<file path="src/rtl/score_pkg.sv">
// Shared types and default sizing for the score/timer decimal display path.
// The HUD and renderer placement logic use the same defaults.
package score_pkg;

    localparam int DEFAULT_BIN_WIDTH = 20;
    localparam int DEFAULT_DIGITS    = 6;

    typedef logic [3:0] digit_t;

    typedef enum logic [1:0] {
        IDLE,
        SHIFT,
        COMMIT
    } conv_state_t;

    function automatic logic [63:0] pow10(input int n);
        logic [63:0] acc;
        acc = 64'd1;
        for (int i = 0; i < n; i++) begin
            acc = acc * 64'd10;
        end
        return acc;
    endfunction

endpackage

</file>
<file path="src/rtl/score_bcd_converter_bcd_adjust.sv">
// Per-nibble add-3 correction that is applied before each double-dabble shift.
module bcd_adjust
    import score_pkg::*;
#(
    parameter int DIGITS = DEFAULT_DIGITS
) (
    input  logic [DIGITS*4-1:0] bcd_in,
    output logic [DIGITS*4-1:0] bcd_out
);

    digit_t nib;

    always_comb begin
        bcd_out = '0;
        nib     = '0;
        for (int i = 0; i < DIGITS; i++) begin
            nib = bcd_in[i*4 +: 4];
            bcd_out[i*4 +: 4] = (nib >= 4'd5) ? nib + 4'd3 : nib;
        end
    end

endmodule

</file>
<file path="src/rtl/score_bcd_converter.sv">
// Iterative binary-to-BCD converter. Decimal digits for the renderer are committed
// in a single cycle, so a displayed frame never shows a partly converted value.
module score_bcd_converter
    import score_pkg::*;
#(
    parameter int BIN_WIDTH = DEFAULT_BIN_WIDTH,
    parameter int DIGITS    = DEFAULT_DIGITS,
    localparam int IDX_W    = $clog2(DIGITS)
) (
    input  logic                 clock,
    input  logic                 reset_n,
    input  logic [BIN_WIDTH-1:0] value,
    input  logic                 start,
    output logic                 busy,
    output logic                 done,
    output logic                 overflow,
    input  logic [IDX_W-1:0]     digit_index,
    output digit_t               digit,
    output logic                 digit_blank
);

    localparam int          BCD_W   = DIGITS * 4;
    localparam int          CNT_W   = $clog2(BIN_WIDTH + 1);
    localparam logic [63:0] MAX_VAL = pow10(DIGITS) - 64'd1;

    conv_state_t            state, state_next;
    logic [BIN_WIDTH-1:0]   shift_q;
    logic [BCD_W-1:0]       bcd_q;
    logic [BCD_W-1:0]       bcd_adj;
    logic [CNT_W-1:0]       cnt_q;
    logic                   ovf_pending_q;
    logic                   done_q;
    logic                   overflow_q;
    digit_t                 committed_q [DIGITS];

    // An out-of-range value is shown as all nines rather than wrapped digits.
    function automatic digit_t sat_digit(input digit_t d, input logic sat);
        return sat ? 4'd9 : d;
    endfunction

    bcd_adjust #(.DIGITS(DIGITS)) u_bcd_adjust (
        .bcd_in  (bcd_q),
        .bcd_out (bcd_adj)
    );

    always_ff @(posedge clock or negedge reset_n) begin
        if (!reset_n) state <= IDLE;
        else          state <= state_next;
    end

    always_comb begin
        state_next = state;
        case (state)
            IDLE:    if (start) state_next = SHIFT;
            SHIFT:   if (cnt_q == CNT_W'(1)) state_next = COMMIT;
            COMMIT:  state_next = IDLE;
            default: state_next = IDLE;
        endcase
    end

    always_ff @(posedge clock or negedge reset_n) begin
        if (!reset_n) begin
            shift_q       <= '0;
            bcd_q         <= '0;
            cnt_q         <= '0;
            ovf_pending_q <= 1'b0;
            done_q        <= 1'b0;
            overflow_q    <= 1'b0;
            for (int i = 0; i < DIGITS; i++) committed_q[i] <= '0;
        end else begin
            done_q <= 1'b0;
            case (state)
                IDLE: begin
                    if (start) begin
                        shift_q       <= value;
                        bcd_q         <= '0;
                        cnt_q         <= CNT_W'(BIN_WIDTH);
                        ovf_pending_q <= (64'(value) > MAX_VAL);
                    end
                end
                SHIFT: begin
                    // Bits leaving the top of the BCD register are dropped on purpose.
                    bcd_q   <= {bcd_adj[BCD_W-2:0], shift_q[BIN_WIDTH-1]};
                    shift_q <= {shift_q[BIN_WIDTH-2:0], 1'b0};
                    cnt_q   <= cnt_q - CNT_W'(1);
                end
                COMMIT: begin
                    for (int i = 0; i < DIGITS; i++) begin
                        committed_q[i] <= sat_digit(bcd_q[i*4 +: 4], ovf_pending_q);
                    end
                    overflow_q <= ovf_pending_q;
                    done_q     <= 1'b1;
                end
                default: ;
            endcase
        end
    end

    assign busy     = (state != IDLE);
    assign done     = done_q;
    assign overflow = overflow_q;

    // Read port: combinational from committed digits only.
    always_comb begin
        digit       = '0;
        digit_blank = 1'b1;
        if (int'(digit_index) < DIGITS) begin
            digit_blank = (digit_index != '0);
            for (int i = 0; i < DIGITS; i++) begin
                if (i == int'(digit_index)) digit = committed_q[i];
                if (i >= int'(digit_index) && committed_q[i] != '0) digit_blank = 1'b0;
            end
        end
    end

endmodule

</file>
<file path="config.mk">
export PLATFORM = ihp-sg13g2
export DESIGN_NAME = score_bcd_converter
export DESIGN_NICKNAME = d
export VERILOG_FILES = /design/src/rtl/score_pkg.sv /design/src/rtl/score_bcd_converter_bcd_adjust.sv /design/src/rtl/score_bcd_converter.sv
export SDC_FILE = /design/constraint.sdc
export NUM_CORES = 1
export LEC_CHECK = 0
export ABC_CLOCK_PERIOD_IN_PS = 1000
export BUFFER_PORTS_ARGS = -buffer_cell sg13g2_buf_2
export CAP_MARGIN = 20
export CORE_MARGIN = 35
export CORE_UTILIZATION = 35
export CTS_CLUSTER_DIAMETER = 120
export DETAILED_ROUTE_END_ITERATION = 12
export PLACE_DENSITY_LB_ADDON = 0.25
export REMOVE_ABC_BUFFERS = 1
export SYNTH_ARGS = -nofsm -noshare
export SYNTH_HDL_FRONTEND = slang
export SYNTH_HIERARCHICAL = 1
export SYNTH_SLANG_ARGS = --single-unit
</file>
<file path="constraint.sdc">
create_clock -name clock -period 1 [get_ports clock]
set_input_delay 0.2 -clock clock [delete_from_list [all_inputs] [get_ports clock]]
set_output_delay 0.2 -clock clock [all_outputs]
set_load 0.05 [all_outputs]
</file>
==> impl_metrics.tcl, run 1 <==
set metrics [dict create \
    crit_path_top_delay_cell "dfrbpq_2" \
    cts_tree "done" \
    r2r_cells 6 \
    cp_max_fo 2 \
    finalMaxSlewViolations 0 \
    leakage_nw 789 \
    start_util_pct 35.8 \
    clockBufferDepth 2 \
    grt_overflow 0 \
    wl_metal3_microns 6290 \
    seqCellArea_sq_um 3840 \
    setup_violations 5 \
    power_density_nw_per_um2 1480 \
    multi_input_area_sq_um 3140 \
    p_sw_mw 3.55 \
    syn_area_sq_um 7530 \
    cp_cell_sequence "nor4_2, a21o_1, nand4_1, a22oi_1, buf_8" \
    drt_iter0_drc 140 \
    num_vias 3487 \
    combPwrFrac_pct 28.3 \
    cts-hold-fix-buffers 0 \
    p_clk_share_pct 24.5 \
    maxCapViolations 0 \
    min_period_ns 1.31 \
    ios 34 \
    hold_depth 3 \
    max_slew.worst_pin.slew_ns 0.201 \
    grt_pass1_wl_microns 22700 \
    critPathArrivalTime_ns 1.11 \
    final.setup.worst_slack_ns -0.312 \
    antenna_found_initial 0 \
    port_buffers 33 \
    final-hold-violation-count 0 \
    critPathCaptureType "output port" \
    hold_class "in -> reg" \
    wl_per_cell_microns 23.6 \
    critPathKind "reg -> out" \
    grt_pass1_vias 3616 \
    status "finished, violations left" \
    vias_per_cell 5.95 \
    clock-sinks 78 \
    metal4_length_microns 152 \
    p_int_mw 10.4 \
    hpwlAfterDp_microns 10400 \
    clkTransAtPathRegs_ns 0.03 \
    die_h_microns 217 \
    tap-cell-count 0 \
    htree_levels 4 \
    clock_latency_ns 0.30 \
    syn_inst 463 \
    placeableCoreArea_sq_um 21000 \
    maxSlewHeadroom_pct 92.0 \
    timing.fmax_ghz 0.762 \
    top_layer "Metal4" \
    swShare_pct 25.4 \
    dieArea_sq_um 46900 \
    cpPeakStageDelay_ns 0.19 \
    syn_area_per_cell_sq_um 16.3 \
    fillerInstances 1261 \
    clock_skew_ns 0.00870 \
    hold_start "value[0]" \
    drc_errors 0 \
    stdcell_count 586 \
    root_buffer "buf_8" \
    grt_max_degree 17 \
    r2r_end "committed_q[21]$_DFFE_PN0P_" \
    hold_end "shift_q[0]$_DFFE_PN0P_" \
    violations "max-fanout violations, negative setup slack" \
    die_w_microns 217 \
    syn_to_final_growth_pct 25.6 \
    sequentialPowerShare_pct 47.2 \
    power_mw 14.0 \
    drt_first_pass_iters 4 \
    drt_wl_total_microns 13800 \
    placed_cells 555 \
    worstPathRequired_ns 0.80 \
    yosysWarnings 4 \
    min_period_over_period_pct 131 \
    rows 38 \
    place.gp.congestion 0.502 \
    nNetsFinal 612 \
    r2r_start "state[0]$_DFFE_PN0P_" \
    drive_gt1_share_pct 23.5 \
    drt-metal2-wl_microns 7400 \
    ff2ff_setup_slack_ns 0.05 \
    antenna_left 0 \
    drv_fanout 1 \
    numCtsBuffers 17 \
    dp_slack_ns -0.0951 \
    rsz0062_at_grt "true" \
    antenna_cells 0 \
    grtUsageTotal_pct 4.02 \
    ir_worst_vdd_mv 21.1 \
    critPathLaunchType "flip-flop" \
]
## power groups by stage
stage               Clock (mW)  Combinational (mW)  Sequential [mW]
floorplan                    0                2.50             6.40
global placement             0                3.56             6.56
detailed placement           0                3.63             6.59
CTS                       3.48                3.90             6.58
global route              3.61                4.44             6.71
finish                    3.42                3.95             6.58
## cells in the final DEF, fill, tap and decap left out, types with 3 or more instances in the layout
master,n
nand2b_1,22
dfrbpq_2,10
xnor2_1,7
nand2_1,33
buf_16,16
a21oi_1,32
nor4_1,3
buf_2,48
or2_2,7
mux2_1,10
a21oi_2,4
mux2_2,6
o21ai_1,49
a21o_1,7
nor2_1,19
nand2_2,5
nor3_1,15
nor4_2,4
nor2b_1,31
inv_1,48
buf_8,20
a22oi_1,38
buf_4,11
dfrbpq_1,68
buf_1,53
## layout make-up
cell class | count | area share [%]
Multi-Input combinational cell | 309 | 33.2
Sequential cell | 78 | 40.6
Inverter | 49 | 3.03
Clock inverter | 2 | 0.115
Clock buffer | 17 | 7.92
Timing Repair Buffer | 131 | 15.1
## state kept, by name (all words and copies together) (netlist names)
signal / count
committed_q: 24
state: 2
bcd_q: 24
ovf_pending_q: 1
done: 1
overflow: 1
shift_q: 20
cnt_q: 5
## critical path, delay by kind of cell (launching register included)
kind                   cells  cell delay, ns
flip-flops                 1            0.19
AND/OR/NAND/NOR            2            0.27
AO/OA/AOI/OAI              2            0.24
buffers and inverters      1            0.12
## metal layers
metal | vias to the layer above | global-route usage, %
Metal1 | 1883 | -
Metal2 | 1563 | 9.80
Metal3 | 41 | 6.60
Metal4 | 0 | 0
Metal5 | - | 0
## worst max-delay path by stage
stage / startpoint / end
after global placement: digit_index[2] / digit[0]
final: committed_q[14]$_DFFE_PN0P_ / digit_blank
after detailed placement: digit_index[2] / digit[0]
after global routing: committed_q[14]$_DFFE_PN0P_ / digit_blank
after floorplan: state[0]$_DFFE_PN0P_ / cnt_q[3]$_DFFE_PN0P_
after CTS: committed_q[19]$_DFFE_PN0P_ / digit_blank
## what timing repair did
action                                  CTS  global route
resized for setup                        44            24
setup buffers                            10             2
endpoints found under the setup margin   22            34
pin swaps                                16            12
## stage by stage
stage	hold slack, ns	util, %	instance area [sq um]	TNS, ns
after global placement	0.274	39.4	8280	-0.422
final	0.0943	45.0	9460	-1.12
after global routing	0.0961	45.0	9460	-1.60
after detailed placement	0.277	39.4	8280	-0.519
after CTS	0.0953	44.4	9340	-1.16
after floorplan	0.263	-	7140	-48.01
(Power assumes the default switching activity.)
==> inputs of run 2 (changes only) <==
BUFFER_PORTS_ARGS = unset   (was -buffer_cell sg13g2_buf_2)
DONT_BUFFER_PORTS = 1   (was unset)
==> run 2 against run 1 <==
  * The flow still finishes with violations (max-fanout violations, negative setup slack)
  * Critical path depth unchanged
  * Sequential power about the same
  * Hold slack worse by 0.089 ns
  * Highest routed layer unchanged
  * Clock power about the same
  * Fmax up 0.99%
  * Cell count down 8.2%
  * Critical path type unchanged
  * Global-route usage down 0.19 points
  * Register-to-register slack about the same
  * Clock-buffer cell count unchanged
  * Clock skew up 0.0077 ns
  * Via count down 6.5%
  * Die area unchanged
==> impl_metrics.tcl, run 2 (synthesized netlist as in run 1, its figures left out) <==
set metrics [dict create \
    layout_commonest_cell "dfrbpq_1" \
    min_period_over_period_pct 130 \
    cts_tree "done" \
    root_buffer "buf_8" \
    placed_cells 501 \
    cp_max_fo 2 \
    hpwlAfterDp_microns 9420 \
    grt_pass1_wl_microns 21500 \
    setup_violations 5 \
    num_vias 3261 \
    die_h_microns 217 \
    grtUsageTotal_pct 3.83 \
    place.gp.congestion 0.505 \
    port_buffers 0 \
    grt_overflow 0 \
    max_slew.worst_pin.slew_ns 0.269 \
    die_w_microns 217 \
    grt_max_degree 79 \
    antenna_found_initial 0 \
    ir_worst_vdd_mv 16.0 \
    status "finished, violations left" \
    antenna_cells 0 \
    clock_skew_ns 0.0164 \
    drc_errors 0 \
    hold_class "in -> async" \
    final_cell_mix "dfrbpq_1 (72), inv_1 (50), o21ai_1 (49), a22oi_1 (38), nand2_1 (35)" \
    drv_fanout 2 \
    clock-sinks 78 \
    rsz0062_at_grt "true" \
    power_density_nw_per_um2 1530 \
    violations "max-fanout violations, negative setup slack" \
    leakage_nw 806 \
    start_util_pct 35.8 \
    tap-cell-count 0 \
    grt_pass1_vias 3417 \
    placeableCoreArea_sq_um 21000 \
    vias_per_cell 6.06 \
    clkTransAtPathRegs_ns 0.03 \
    maxSlewHeadroom_pct 89.3 \
    finalMaxSlewViolations 0 \
    nNetsFinal 564 \
    final.setup.worst_slack_ns -0.299 \
    clockBufferDepth 2 \
    drt_first_pass_iters 5 \
    wl_per_cell_microns 25.0 \
    critPathKind "reg -> out" \
    dieArea_sq_um 46900 \
    maxCapViolations 0 \
    final-hold-violation-count 0 \
    antenna_left 0 \
    worstPathRequired_ns 0.80 \
    top_regs "bcd_q: 24 flops, committed_q: 24 flops, shift_q: 20 flops" \
    ios 34 \
    stdcell_count 538 \
    power_mw 14.0 \
    critPathLaunchType "flip-flop" \
    min_period_ns 1.30 \
    rows 38 \
    drive_gt1_share_pct 18.2 \
    syn_to_final_growth_pct 21.7 \
    ff2ff_setup_slack_ns 0.06 \
    clock_latency_ns 0.30 \
    timing.fmax_ghz 0.770 \
    critPathArrivalTime_ns 1.10 \
    drt_wl_total_microns 13400 \
    critPathCaptureType "output port" \
    htree_levels 4 \
    fillerInstances 1279 \
    drt_iter0_drc 130 \
    numCtsBuffers 17 \
]
==> run 2: power by group <==
group / switching, mW / internal [mW]
Sequential: 0.776 / 5.84
Clock: 1.02 / 2.40
Combinational: 1.72 / 2.27
==> run 2: through the flow <==
stage	util, %	setup TNS, ns	setup WS [ns]	area [sq um]	hold WS [ns]
floorplan	-	-48.01	-0.997	7140	0.263
finish	43.6	-1.11	-0.299	9160	0.00512
global route	43.6	-1.83	-0.423	9160	-0.00517
global placement	37.5	-0.0902	-0.0649	7890	0.273
CTS	41.6	-1.26	-0.337	8750	0.00700
detailed placement	37.5	-0.247	-0.0624	7890	0.276
==> run 2: final timing paths <==
kind | start | endpoint | cells past startpoint
min in group clock | value[15] | ovf_pending_q$_DFFE_PN0P_ | 2
max in group asynchronous | reset_n | cnt_q[0]$_DFFE_PN0P_ | 1
worst max-delay path | committed_q[14]$_DFFE_PN0P_ | digit_blank | 5
worst min register to register | state[1]$_DFFE_PN0P_ | state[1]$_DFFE_PN0P_ | 1
worst max register to register | state[0]$_DFFE_PN0P_ | ovf_pending_q$_DFFE_PN0P_ | 5
worst min-delay path | reset_n | bcd_q[7]$_DFFE_PN0P_ | 0
==> run 2: area by class of cell <==
type                    count  area (sq um)  area share, %
multi-input cells         309          3130           34.2
repair buffers             83          1170           12.8
clock buffers              17           749           8.18
flip-flops and latches     78          3830           41.8
clock inverters             2          10.9          0.119
inverters                  49           272           2.97
==> run 2: metal layers <==
layer   wire [microns]  vias to the layer above  global-route usage [%]
Metal2            7190                     1449                    9.01
Metal3            6190                       27                    6.54
Metal5               0                        -                       0
Metal4              71                        0                       0
Metal1               -                     1785                       -
==> run 2: critical path, stage by stage (launching register included) <==
cell	delay (ns)
dfrbpq_2	0.18
nor4_2	0.15
a21o_1	0.10
nand4_1	0.11
a22oi_1	0.14
buf_8	0.12
==> run 2: timing repair <==
action                                  CTS  global route
pin swaps                                10            15
endpoints found under the setup margin   26            41
setup buffers                             5             9
hold buffers                              0             6
endpoints found under the hold margin     0            12
resized for setup                        18            38
==> inputs of run 3 (changes only) <==
ABC_CLOCK_PERIOD_IN_PS = 1100   (was 1000)
clock period = 1.1 ns   (was 1 ns; I/O delays follow)
==> run 3 against run 2 <==
  * The run still ends with max-fanout violations, negative setup slack unresolved
  * Non-clock buffer count fell by 27
  * Routed wire length fell by 2.6%
  * Register-to-register slack improved by 0.05 ns
  * Highest routed layer unchanged
  * Die area did not move
  * Sequential share of layout area rose by 2.9 points
  * Global-route usage fell by 0.060 points
  * Sequential power fell by 9.2%
  * Final area fell by 6.5%
  * Critical path type unchanged
  * Critical endpoint unchanged
  * Total power fell by 13%
==> impl_metrics.tcl, run 3 (synthesized netlist as in run 1, its figures left out) <==
set metrics [dict create \
    status "finished, violations left" \
    violations "max-fanout violations, negative setup slack" \
    setup_violations 5 \
    placed_cells 489 \
    drt_wl_total_microns 13100 \
    cpPeakStageDelay_ns 0.19 \
    dieArea_sq_um 46900 \
    nNetsFinal 537 \
    antenna_found_initial 0 \
    cp-startpoint "committed_q[5]$_DFFE_PN0P_" \
    start_util_pct 35.8 \
    crit_path_top_delay_cell "dfrbpq_2" \
    rsz0062_at_grt "true" \
    critPathLaunchType "flip-flop" \
    clock_latency_ns 0.30 \
    ff2ff_setup_slack_ns 0.11 \
    drc_errors 0 \
    top_regs "bcd_q: 24 flops, committed_q: 24 flops, shift_q: 20 flops" \
    layout_commonest_cell "dfrbpq_1" \
    clkTransAtPathRegs_ns 0.03 \
    clock-sinks 78 \
    cp_max_fo 2 \
    num_vias 3166 \
    numCtsBuffers 17 \
    min_period_ns 1.32 \
    root_buffer "buf_8" \
    final.setup.worst_slack_ns -0.224 \
    die_h_microns 217 \
    worstPathRequired_ns 0.88 \
    ios 34 \
    stdcell_count 511 \
    p_int_mw 9.17 \
    clock_skew_ns 0.00756 \
    grtUsageTotal_pct 3.77 \
    grt_pass1_wl_microns 21100 \
    swShare_pct 25.2 \
    port_buffers 0 \
    place.gp.congestion 0.503 \
    drt_first_pass_iters 4 \
    maxCapViolations 0 \
    hpwlAfterDp_microns 9240 \
    wl_per_cell_microns 25.6 \
    tap-cell-count 0 \
    hold_class "in -> async" \
    drive_gt1_share_pct 15.1 \
    min_period_over_period_pct 120 \
    final_cell_mix "dfrbpq_1 (70), inv_1 (50), o21ai_1 (49), a22oi_1 (38), nand2_1 (35)" \
    antenna_left 0 \
    critPathArrivalTime_ns 1.10 \
    combPwrFrac_pct 25.5 \
    placeableCoreArea_sq_um 21000 \
    r2r_cells 5 \
    sequentialPowerShare_pct 48.9 \
    antenna_cells 0 \
    leakage_nw 832 \
    r2r_end "bcd_q[2]$_DFFE_PN0P_" \
    final-hold-violation-count 0 \
    r2r_start "state[0]$_DFFE_PN0P_" \
    timing.fmax_ghz 0.755 \
    drv_fanout 1 \
    p_sw_mw 3.09 \
    clockBufferDepth 2 \
    ir_worst_vdd_mv 10.9 \
    max_slew.worst_pin.slew_ns 0.271 \
    grt_pass1_vias 3300 \
    finalMaxSlewViolations 0 \
    syn_to_final_growth_pct 13.8 \
    maxSlewHeadroom_pct 89.2 \
    grt_max_degree 79 \
    die_w_microns 217 \
    rows 38 \
    grt_overflow 0 \
    power_density_nw_per_um2 1430 \
    critPathCaptureType "output port" \
    final_util_pct 40.8 \
    critPathKind "reg -> out" \
    drt_iter0_drc 197 \
    setup_tns_ns -0.651 \
    cts_tree "done" \
    p_clk_share_pct 25.6 \
    vias_per_cell 6.20 \
    cp_cell_sequence "nor4_2, o21ai_1, or2_1, a22oi_1, buf_8" \
    htree_levels 4 \
]
## run 3: changes by cell type in the layout (fill, tap and decap cells not counted), moves of 2 or more
cell	change
buf_2	-6
buf_1	+2
buf_8	-14
dfrbpq_2	+2
dlygate4sd3_1	-6
buf_16	-3
dfrbpq_1	-2
## run 3: critical path: cells and delay by family, from the launching register on
kind            cells  cell delay, ns
compound gates      2            0.22
buf+inv             1            0.12
flops               1            0.19
simple gates        2            0.28
## run 3: power groups by stage
stage	combinational [mW]	sequential [mW]	clock, mW
final	3.13	6.00	3.13
after global routing	3.50	6.11	3.29
after CTS	3.12	5.99	3.19
after detailed placement	3.08	6.00	0
after global placement	3.04	5.98	0
after floorplan	2.29	5.82	0
## run 3: how the worst max path moves through the flow
stage / endpoint / slack (ns) / depth (start not counted)
5_1_grt: digit_blank / -0.31 / 5
3_5_place_dp: digit_blank / 0.04 / 5
4_1_cts: digit_blank / -0.23 / 5
2_1_floorplan: cnt_q[3]$_DFFE_PN0P_ / -0.90 / 4
3_3_place_gp: digit_blank / 0.03 / 5
6_report: digit_blank / -0.22 / 5
## run 3: final cells by class
cell class / instances / area (sq um)
repair buffers: 56 / 564
clock inverters: 2 / 10.9
fillers: 1302 / 12500
inverters: 49 / 269
multi-input cells: 309 / 3140
clock buffers: 17 / 749
flip-flops and latches: 78 / 3840
## run 3: per-layer routing
layer / wire, microns / global-route usage, %
Metal2: 7050 / 9.10
Metal3: 5970 / 6.26
Metal4: 82 / 0
Metal5: 0 / 0
## run 3: what timing repair did
| item | in CTS | in global routing |
|---|---|---|
| pin swaps | 5 | 8 |
| hold buffers | 0 | 0 |
| setup buffers | 2 | 1 |
| gates resized for setup | 14 | 13 |
| setup endpoints to repair | 5 | 6 |
## run 3: stage by stage
stage / setup slack, ns / power [mW] / cell area (sq um) / hold WS (ns)
3_5_place_dp: 0.0358 / 9.08 / 7650 / 0.280
4_1_cts: -0.230 / 12.3 / 8500 / 0.0194
3_3_place_gp: 0.0268 / 9.02 / 7650 / 0.274
6_report: -0.224 / 12.3 / 8570 / 0.0320
5_1_grt: -0.308 / 12.9 / 8570 / 0.0418
2_1_floorplan: -0.897 / 8.11 / 7140 / 0.263
